<file path="src/rtl/mips_pkg.sv">
// Shared definitions for the MIPS pipeline stages: word width, reset defaults,
// fetch FSM states and a word-alignment helper.
package mips_pkg;

  localparam int WORD_W = 32;

  localparam logic [WORD_W-1:0] RESET_PC_DEFAULT  = 32'h0000_0000;
  localparam logic [WORD_W-1:0] NOP_INSTR_DEFAULT = 32'h0000_0000;

  typedef enum logic [1:0] {
    RUN  = 2'd0,
    BUF  = 2'd1,
    DROP = 2'd2
  } fetch_state_t;

  function automatic logic [WORD_W-1:0] word_align(input logic [WORD_W-1:0] addr);
    return addr & ~WORD_W'(3);
  endfunction

endpackage

</file>
<file path="src/rtl/if_id_reg.sv">
// Pipeline register holding {pc, instr, valid}; flush and reset both load a
// bubble, flush overriding a held (write-disabled) register.
module if_id_reg
  import mips_pkg::*;
#(
  parameter logic [WORD_W-1:0] NOP_INSTR = NOP_INSTR_DEFAULT
) (
  input  logic              clk,
  input  logic              reset_i,
  input  logic              we_i,
  input  logic              flush_i,
  input  logic [WORD_W-1:0] pc_i,
  input  logic [WORD_W-1:0] instr_i,
  input  logic              valid_i,
  output logic [WORD_W-1:0] pc_o,
  output logic [WORD_W-1:0] instr_o,
  output logic              valid_o
);

  logic [WORD_W-1:0] pc_q;
  logic [WORD_W-1:0] instr_q;
  logic              valid_q;

  always_ff @(posedge clk) begin
    if (reset_i || flush_i) begin
      pc_q    <= '0;
      instr_q <= NOP_INSTR;
      valid_q <= 1'b0;
    end else if (we_i) begin
      pc_q    <= pc_i;
      instr_q <= instr_i;
      valid_q <= valid_i;
    end
  end

  assign pc_o    = pc_q;
  assign instr_o = instr_q;
  assign valid_o = valid_q;

endmodule

</file>
<file path="src/rtl/fetch_stage.sv">
// Instruction-fetch stage: PC, imem req/ack handshake, one-word skid buffer
// and redirect handling, feeding the IF/ID pipeline register.
//   state | meaning
//   RUN   | request outstanding at PC; an ack delivers, buffers or is dropped
//   BUF   | one acked word parked while the hazard unit holds; no request
//   DROP  | old request still in flight after a redirect; its word is discarded
module fetch_stage
  import mips_pkg::*;
#(
  parameter logic [WORD_W-1:0] RESET_PC  = RESET_PC_DEFAULT,
  parameter logic [WORD_W-1:0] NOP_INSTR = NOP_INSTR_DEFAULT
) (
  input  logic              clk,
  input  logic              reset,
  input  logic              PCWrite,
  input  logic              IF_ID_Write,
  input  logic              IF_ID_Flush,
  input  logic              Redirect,
  input  logic [WORD_W-1:0] RedirectPC,
  output logic              imem_req,
  output logic [WORD_W-1:0] imem_addr,
  input  logic              imem_ack,
  input  logic [WORD_W-1:0] imem_rdata,
  output logic [WORD_W-1:0] IF_ID_PC,
  output logic [WORD_W-1:0] IF_ID_Instr,
  output logic              IF_ID_Valid,
  output logic              FetchBusy
);

  fetch_state_t      state_q, state_d;
  logic [WORD_W-1:0] pc_q, pc_d;
  logic [WORD_W-1:0] pend_q, pend_d;
  logic [WORD_W-1:0] buf_pc_q, buf_pc_d;
  logic [WORD_W-1:0] buf_instr_q, buf_instr_d;

  logic              adv;
  logic              ack;
  logic [WORD_W-1:0] target;
  logic              deliver;
  logic [WORD_W-1:0] out_pc;
  logic [WORD_W-1:0] out_instr;

  assign adv       = PCWrite & IF_ID_Write;
  assign target    = word_align(RedirectPC);
  assign imem_req  = ~reset & (state_q != BUF);
  assign imem_addr = pc_q;
  // Acks are only meaningful against a live request.
  assign ack       = imem_ack & imem_req;
  assign FetchBusy = reset | ~(((state_q == RUN) & imem_ack) | (state_q == BUF));

  always_comb begin
    state_d     = state_q;
    pc_d        = pc_q;
    pend_d      = pend_q;
    buf_pc_d    = buf_pc_q;
    buf_instr_d = buf_instr_q;
    deliver     = 1'b0;
    out_pc      = pc_q + 32'd4;
    out_instr   = imem_rdata;

    unique case (state_q)
      RUN: begin
        if (ack) begin
          if (Redirect) begin
            pc_d = target;
          end else if (adv) begin
            deliver = 1'b1;
            pc_d    = pc_q + 32'd4;
          end else begin
            buf_pc_d    = pc_q + 32'd4;
            buf_instr_d = imem_rdata;
            state_d     = BUF;
          end
        end else if (Redirect) begin
          pend_d  = target;
          state_d = DROP;
        end
      end
      BUF: begin
        out_pc    = buf_pc_q;
        out_instr = buf_instr_q;
        if (Redirect) begin
          pc_d    = target;
          state_d = RUN;
        end else if (adv) begin
          deliver = 1'b1;
          pc_d    = pc_q + 32'd4;
          state_d = RUN;
        end
      end
      DROP: begin
        if (Redirect) pend_d = target;
        if (ack) begin
          pc_d    = Redirect ? target : pend_q;
          state_d = RUN;
        end
      end
      default: state_d = RUN;
    endcase
  end

  always_ff @(posedge clk) begin
    if (reset) begin
      state_q     <= RUN;
      pc_q        <= RESET_PC;
      pend_q      <= '0;
      buf_pc_q    <= '0;
      buf_instr_q <= '0;
    end else begin
      state_q     <= state_d;
      pc_q        <= pc_d;
      pend_q      <= pend_d;
      buf_pc_q    <= buf_pc_d;
      buf_instr_q <= buf_instr_d;
    end
  end

  // Whenever IF/ID is written without a delivered word, it takes a bubble.
  if_id_reg #(
    .NOP_INSTR(NOP_INSTR)
  ) u_if_id (
    .clk     (clk),
    .reset_i (reset),
    .we_i    (IF_ID_Write),
    .flush_i (IF_ID_Flush),
    .pc_i    (deliver ? out_pc : '0),
    .instr_i (deliver ? out_instr : NOP_INSTR),
    .valid_i (deliver),
    .pc_o    (IF_ID_PC),
    .instr_o (IF_ID_Instr),
    .valid_o (IF_ID_Valid)
  );

endmodule
</file>
<file path="config.mk">
export PLATFORM = ihp-sg13g2
export DESIGN_NAME = fetch_stage
export DESIGN_NICKNAME = d
export VERILOG_FILES = /design/src/rtl/mips_pkg.sv /design/src/rtl/if_id_reg.sv /design/src/rtl/fetch_stage.sv
export SDC_FILE = /design/constraint.sdc
export NUM_CORES = 1
export LEC_CHECK = 0
export BUFFER_PORTS_ARGS = -buffer_cell sg13g2_buf_4
export CAP_MARGIN = 20
export CORE_UTILIZATION = 30
export CTS_BUF_LIST = sg13g2_buf_2
export DETAILED_ROUTE_END_ITERATION = 8
export HOLD_SLACK_MARGIN = 0.02
export PLACE_DENSITY = 0.53
export SYNTH_ARGS = -nofsm -noshare
export SYNTH_HDL_FRONTEND = slang
export SYNTH_SLANG_ARGS = --single-unit
</file>
<file path="constraint.sdc">
create_clock -name clk -period 1.9 [get_ports clk]
set_input_delay 0.38 -clock clk [delete_from_list [all_inputs] [get_ports clk]]
set_output_delay 0.38 -clock clk [all_outputs]
set_load 0.05 [all_outputs]
</file>
# After elaboration in Yosys (flattened, before gate mapping)
# Index checks and enable logic that the tools add are counted.
# op_classes
n_addsub,1
muxes,24
n_reduce_logical,8
n_eq_ne,10
bitwise,10
# ops
cell,count
32-bit 2-to-1 mux,10
32-bit case mux with 3 select lines,1
32-bit case mux with 2 select lines,1
"32-bit by 3-bit adder with 32-bit output, second input constant",1
2-bit 2-to-1 mux,7
"3-bit inequality test, second input constant",4
"2-bit inequality test, second input constant",3
2-bit case mux with 3 select lines,1
5-bit AND reduction,1
1-bit AND,4
1-bit NOT,4
4-bit AND reduction,1
1-bit 2-to-1 mux,3
3-bit AND reduction,1
3-bit nonzero test,1
"2-bit by 1-bit == test with 1-bit output, second input constant",1
"2-bit == test, second input constant",1
2-bit zero test,1
"2-bit by 1-bit inequality test with 1-bit output, second input constant",1
1-bit OR,2
1-bit case mux with 2 select lines,1
2-bit AND reduction,1
2-bit nonzero test,1
1-bit logical OR,1
# word_totals
regBits,195
word_cells,61
output_inout_bits,99

# Longest topological paths before layout
# Gate-level depths: netlist of run 1.
# logic_depth
ltp_word,6
mapped_depth,10
mapped_depth_nobuf,6

# By module
# Synthesis of run 1 repeated with hierarchy kept, for this count alone.
# unflattened
cells_unflattened,1324
area_unflattened_um2,20161.0
# modules_own_cells
mod,seq_area_each_um2,instances,cells_per_inst,area_per_inst_um2
fetch_stage,6368.5,1,1041,14641.6
if_id_reg,3184.3,1,283,5519.4

# Worst setup path before layout of run 1
# OpenSTA, ideal clock, no wires.
# synth_path
path_type,register to register
from,register pc_q[4] (netlist: imem_addr[4])
to,register pc_q[22] (netlist: imem_addr[22])
slack_ns,0.283
t_arrival_ns,1.493
setup_ns,0.125
stages_incl_launch_ff,10
period_less_slack_ns,1.617
cell_sequence,dfrbpq_1 buf_8 nand4_1 buf_4 or4_1 buf_4 nor3_2 nand3b_1 a21o_1 a21oi_2
# synth_via
elab_chain_cells,5
# synth_rtl
element,line_no,text
start: declaration,fetch_stage.sv:31,"logic [WORD_W-1:0] pc_q, pc_d;"
start signal: assignment,fetch_stage.sv:111,pc_q <= pc_d;
32-bit by 3-bit adder with 32-bit output *,"fetch_stage.sv:68, fetch_stage.sv:87",
32-bit 2-to-1 mux *,"fetch_stage.sv:66, fetch_stage.sv:85",
32-bit 2-to-1 mux *,fetch_stage.sv:82,if (Redirect) begin
32-bit 2-to-1 mux,fetch_stage.sv:63,if (ack) begin
32-bit case mux with 3 select lines *,fetch_stage.sv:61,unique case (state_q)
# Every way passes the cells marked *; elsewhere a longest branch is shown, timed or not. The select of a mux whose other input is x is not followed.
# A chain may end at the register's enable or synchronous reset.

# Worst setup path after layout of run 1
# layout_path
from,input port reset
to,output port FetchBusy
# layout_via
elab_chain_cells,1
# layout_rtl
element,line_no,text
start: declaration,fetch_stage.sv:14,"input logic reset,"
1-bit OR,fetch_stage.sv:49,assign FetchBusy = reset | ~(((state_q == RUN) & imem_ack) | (state_q == BUF));
end: declaration,fetch_stage.sv:27,output logic FetchBusy
# Every way passes these cells.

==> run metrics, run 1 <==
post-synthesis cell count=1,101; TritonCTS Buffers=49; placed cell area=0.0221 mm^2; clk root buf=buf_2; placed cells=1,495; pwr dens=350 mW/mm^2; initial antenna violation count=1; Initial DRC Count=312; reg-to-reg slack, setup=210 ps; CTS sink cnt=195; Residual DRC=0; DR vias/cell=5.51; Critical Path RT=1520 ps; vias post-DR=8,548; RR Startpoint=imem_addr[4]$_SDFFE_PP0P_; failing checks=fanout limit; Final nets=1,620; Detailed Place HPWL=34,000 um; I/O Buffers=167; FP Rows=64; Final TNS setup=0 ps; most common flop cell mapped by yosys=dfrbpq_1; CP arrival=1430 ps; Metal4 WL post-DR=487 um; Cell variety after synth=36; worst path cell trace=dlygate4sd3_1 -> buf_4 -> buf_1 -> inv_1 -> nand3b_1 -> buf_4; ANT nets after route=0; global-route wire length before repair=64,500 um; n_diodes=0; die span in y=281 um; critical path capture point type=output port; DR WL/cell=27.5 um; Post-Layout Cell Count=1,550; CTS clock-pin slew for the worst setup and hold paths=80 ps; outcome=finished, violations left; Routed WL=42,600 um; final hold violations=0; core area=0.0595 mm^2; Final Instance Area=0.0226 mm^2; Rel. slew slack=0.852; worst-margin pin slew=371 ps; CTS tree=done; IO Count=170; Die X=281 um; Initial Utilization=0.306; Post-Syn Area=0.0182 mm^2; sequential area share after synthesis=0.526; most frequent cells in the layout=dfrbpq_1, tiehi, buf_4, nand2_1; Final setup violation count=0; max-cap violations=0; most frequent CP cell=buf_4; Yosys warning total=1; #FFs+latches synth=195; Metal3 routed wirelength=20,900 um; Crit path max-delay family=buffers and inverters; final global-route overflow total=0; Final GP Congestion=0.519; VDD IR max=8.83 mV; H-tree depth reported by CTS=5; hold endpoint=pend_q[30]$_SDFFE_PP0P_; Syn-to-layout area delta=24.5%; Syn Area/Cell=16.5 um^2; R2R depth=7; Clk Latency, worst-skew pair=450 ps; Largest stage delay, worst path=360 ps; maximum root-to-sink buffer count=3; skew final=24.0 ps; CP Buf/Inv Count=5; pin count of the biggest net entering global routing=17; Final Cycle Share=0.952; Tap Count=0; critical path class=in -> out; total track usage=0.0705; Max Clock Freq=553 MHz; Pleak=2380 nW; number of fill cells=3,844; hold path startpoint=RedirectPC[30]; Crit Path Max Fanout=7; vias in the first global route=9,054; WL Metal2=21,200 um; Final min period=1810 ps; RSZ-0062 raised after global routing=false; router iterations before antenna repair=4; Hold Path Stages=3; share of cells above drive strength 1=0.157; Worst Hold Class=in -> reg; Worst path slowest cell=dlygate4sd3_1; Worst R2R End=u_if_id.pc_o[18]$_SDFFE_PP0P_; max-fanout violation count=1; fin. max-slew vios=0; Die Footprint=0.0790 mm^2; crit path launch type=input port
tightest hold or removal path: cells and delay by family:
kind,cells,cell delay (ps)
compound gates,1,50
buf+inv,1,60
simple gates,1,30
layer usage:
metal,track usage,vias to the layer above,part of all wire
Metal5,0,-,0.00052
Metal4,0.000919,2,0.011
Metal3,0.126,63,0.49
Metal2,0.158,3834,0.50
Metal1,-,4649,-
logic make-up (layout without fill, tap and decap cells):
group                     Yosys count  in the layout  synth area share
and+or+nand+nor                   405            405             0.183
AOI/OAI and AO/OA                 304            304             0.166
DFF                               195            195             0.526
buffers and inverters             122            377            0.0566
muxes                              45             45            0.0449
xor gates and xnor gates           29             29            0.0232
other                               1            195          0.000400
registers in the layout, summed over array words and instances (netlist names):
register / count
buf_instr_q: 32
buf_pc_q: 32
imem_addr: 32
pend_q: 32
u_if_id.instr_o: 32
u_if_id.pc_o: 32
state_q: 2
u_if_id.valid_o: 1
how the worst max path moves through the flow:
stage	start	end	slack, ps	cells after the start
detailed placement	reset	buf_instr_q[31]$_SDFFE_PP0P_	120	9
floorplan	imem_addr[4]$_SDFFE_PP0P_	imem_addr[22]$_SDFFE_PP0P_	280	9
finish	reset	FetchBusy	90	6
global route	reset	FetchBusy	20	6
global placement	reset	buf_instr_q[1]$_SDFFE_PP0P_	170	9
CTS	state_q[0]$_SDFFE_PP0P_	FetchBusy	120	4
cell usage after synthesis, drive strengths merged (18+ instances only):
library cell	n	area [um^2]
dfrbpq	195	9550
nand2	151	1100
nor2	124	904
a21oi	111	1010
buf	104	913
a22oi	89	966
o21ai	83	753
mux2	45	816
nor3	31	310
xnor2	21	305
nand3	18	163
nor2b	18	163
layout make-up:
cell class                      instances  area (um^2)  share of cell area
Clock buffer                           49          445              0.0197
Tie cell                              195         1420              0.0626
Sequential cell                       195         9550               0.422
Timing Repair Buffer                  309         3520               0.156
Multi-Input combinational cell        783         7580               0.335
Clock inverter                          3         16.3            0.000722
Inverter                               16         87.1             0.00385
power breakdown:
part	internal (mW)	switching (mW)
sequential	5.62	0.0526
clock	0.520	1.01
combinational	0.282	0.427
total	6.43	1.49
metrics by stage:
step / power [mW] / utilization / hold slack (ps) / setup slack, ps
2_1_floorplan: 6.23 / - / 256 / 283
3_3_place_gp: 6.51 / 0.372 / 266 / 168
3_5_place_dp: 6.51 / 0.372 / 270 / 117
4_1_cts: 7.98 / 0.380 / 49.7 / 120
5_1_grt: 8.23 / 0.380 / 21.1 / 24.8
6_report: 7.92 / 0.380 / 92.5 / 91.8
repair_timing:
item                                    in CTS  in global routing
setup buffers                                0                  1
resized for setup                            0                  1
hold buffers                                 0                  2
endpoints found under the setup margin       0                  2
endpoints found under the hold margin        0                  3
Power figures use the tool's default switching activity.
==> run 2: changes to the inputs <==
- BUFFER_PORTS_ARGS: -buffer_cell sg13g2_buf_4 -> not set
- DONT_BUFFER_PORTS: not set -> 1
- PLACE_DENSITY: 0.53 -> 0.5
==> run 2 against run 1 <==
Net effect:
- the run ends with hold timing, fanout limit unresolved
- worst hold slack lost 100 ps
- clock skew grew 8.8 ps
- via count shrank 3.3%
- final area shrank 6.2%
- total power shrank 0.88%
- critical path depth shrank 1
- global-route usage grew 0.21 points
- setup slack gained 120 ps
- fmax grew 7.3%
- critical endpoint is now imem_req
==> run metrics, run 2 (synthesis results as in run 1) <==
Final TNS setup=0 ps; final hold violations=4; VDD IR max=3.90 mV; area occupied by multi-input gates=0.00758 mm^2; Crit Path Max Fanout=6; ANT nets after route=0; max-cap violations=0; initial antenna violation count=1; Post-Layout Cell Count=1,445; Flop pwr share=0.724; crit path from=state_q[0]$_SDFFE_PP0P_; Final nets=1,515; Residual DRC=0; Tap Count=0; max-fanout violation count=1; critical path capture point type=output port; Final setup violation count=0; Pleak=2450 nW; hold_ws=-7.44 ps; commonest non-fill, non-tap cell in the layout=tiehi; Final Instance Area=0.0212 mm^2; number of fill cells=3,913; critical path class=reg -> out; I/O Buffers=0; Detailed Place HPWL=32,700 um; Final Cycle Share=0.887; Final GP Congestion=0.505; CTS clock-pin slew for the worst setup and hold paths=90 ps; Storage cell area=0.00955 mm^2; Final min period=1690 ps; Syn-to-layout area delta=16.8%; TritonCTS Buffers=49; FP Rows=64; reg-to-reg slack, setup=240 ps; crit path launch type=flop; global-route wire length before repair=65,400 um; net switching power=1.45 mW; core area=0.0595 mm^2; Initial DRC Count=281; DR vias/cell=5.72; Worst Hold Class=in -> reg; worst-margin pin slew=400 ps; final global-route overflow total=0; pwr dens=370 mW/mm^2; Clk Latency, worst-skew pair=480 ps; die span in y=281 um; vias in the first global route=8,668; Worst R2R End=u_if_id.pc_o[29]$_SDFFE_PP0P_; outcome=finished, violations left; CTS tree=done; most frequent cells in the layout=tiehi, dfrbpq_1, nand2_1, buf_1, nor2_1; CTS sink cnt=195; placed cell area=0.0198 mm^2; clk root buf=buf_2; Initial Utilization=0.306; skew final=32.7 ps; Routed WL=44,100 um; maximum root-to-sink buffer count=3; pin count of the biggest net entering global routing=109; Rel. slew slack=0.841; Post-CTS Setup Repair Bufs=0; clock power share=0.195; Critical Path RT=1520 ps; RR Startpoint=imem_addr[5]$_SDFFE_PP0P_; H-tree depth reported by CTS=5; total track usage=0.0726; sw frac=0.184; internal power=6.40 mW; hold endpoint=imem_addr[28]$_SDFFE_PP0P_; Hold Path Stages=1; Finished Core Util=0.357; R2R depth=7; IO Count=170; share of cells above drive strength 1=0.0574; DR WL/cell=30.5 um; CP arrival=1310 ps; combinational power share=0.081; failing checks=hold timing, fanout limit; final worst slack=215 ps; n_diodes=0; Die Footprint=0.0790 mm^2; hold path startpoint=reset; Max Clock Freq=593 MHz; router iterations before antenna repair=5; vias post-DR=8,269; RSZ-0062 raised after global routing=false; fin. max-slew vios=0; dpl ws=147 ps; placed cells=1,334; Die X=281 um
run 2: timing repair:
item,in CTS,in global routing
hold buffers,53,6
gates resized for setup,0,4
hold endpoints to repair,53,8
endpoints found under the setup margin,0,2
run 2: cell type report:
class	instances	area share
clock buffers	49	0.0210
multi-input cells	783	0.357
flip-flops and latches	195	0.450
inverters	16	0.00410
tie cells	195	0.0667
clock inverters	3	0.000770
repair buffers	204	0.0999
run 2: worst max path at each step:
| stage | cells past startpoint | to | slack, ps |
|---|---|---|---|
| after floorplan | 9 | imem_addr[22]$_SDFFE_PP0P_ | 280 |
| after global placement | 8 | imem_addr[3]$_SDFFE_PP0P_ | 140 |
| after detailed placement | 8 | imem_addr[3]$_SDFFE_PP0P_ | 150 |
| after CTS | 4 | FetchBusy | 8 |
| after global routing | 5 | imem_req | 20 |
| final | 5 | imem_req | 210 |
run 2: critical path: stages (launching register included):
cell and delay [ps]:
dfrbpq_2 240, buf_1 120, inv_1 100, nor2_1 130, nor2_1 50, buf_1 200
run 2: routing by layer:
layer   GRT usage  share of wire  wire (um)  vias up
Metal1          -              -          -     4435
Metal2      0.163           0.50      21900     3755
Metal4          0         0.0099        438        6
Metal3      0.130           0.49      21700       73
Metal5          0         0.0010         44        -
run 2: power by group through the flow:
stage	combinational [mW]	sequential, mW	clock, mW
after CTS	0.625	5.68	1.59
after floorplan	0.400	5.83	0
after detailed placement	0.549	5.81	0
after global routing	0.710	5.67	1.77
after global placement	0.545	5.81	0
final	0.632	5.69	1.53
run 2: stage by stage:
step	power (mW)	hold WS [ps]
final	7.85	-7.44
after global routing	8.15	27.1
after CTS	7.89	28.9
after detailed placement	6.36	270
after global placement	6.35	268
after floorplan	6.23	256
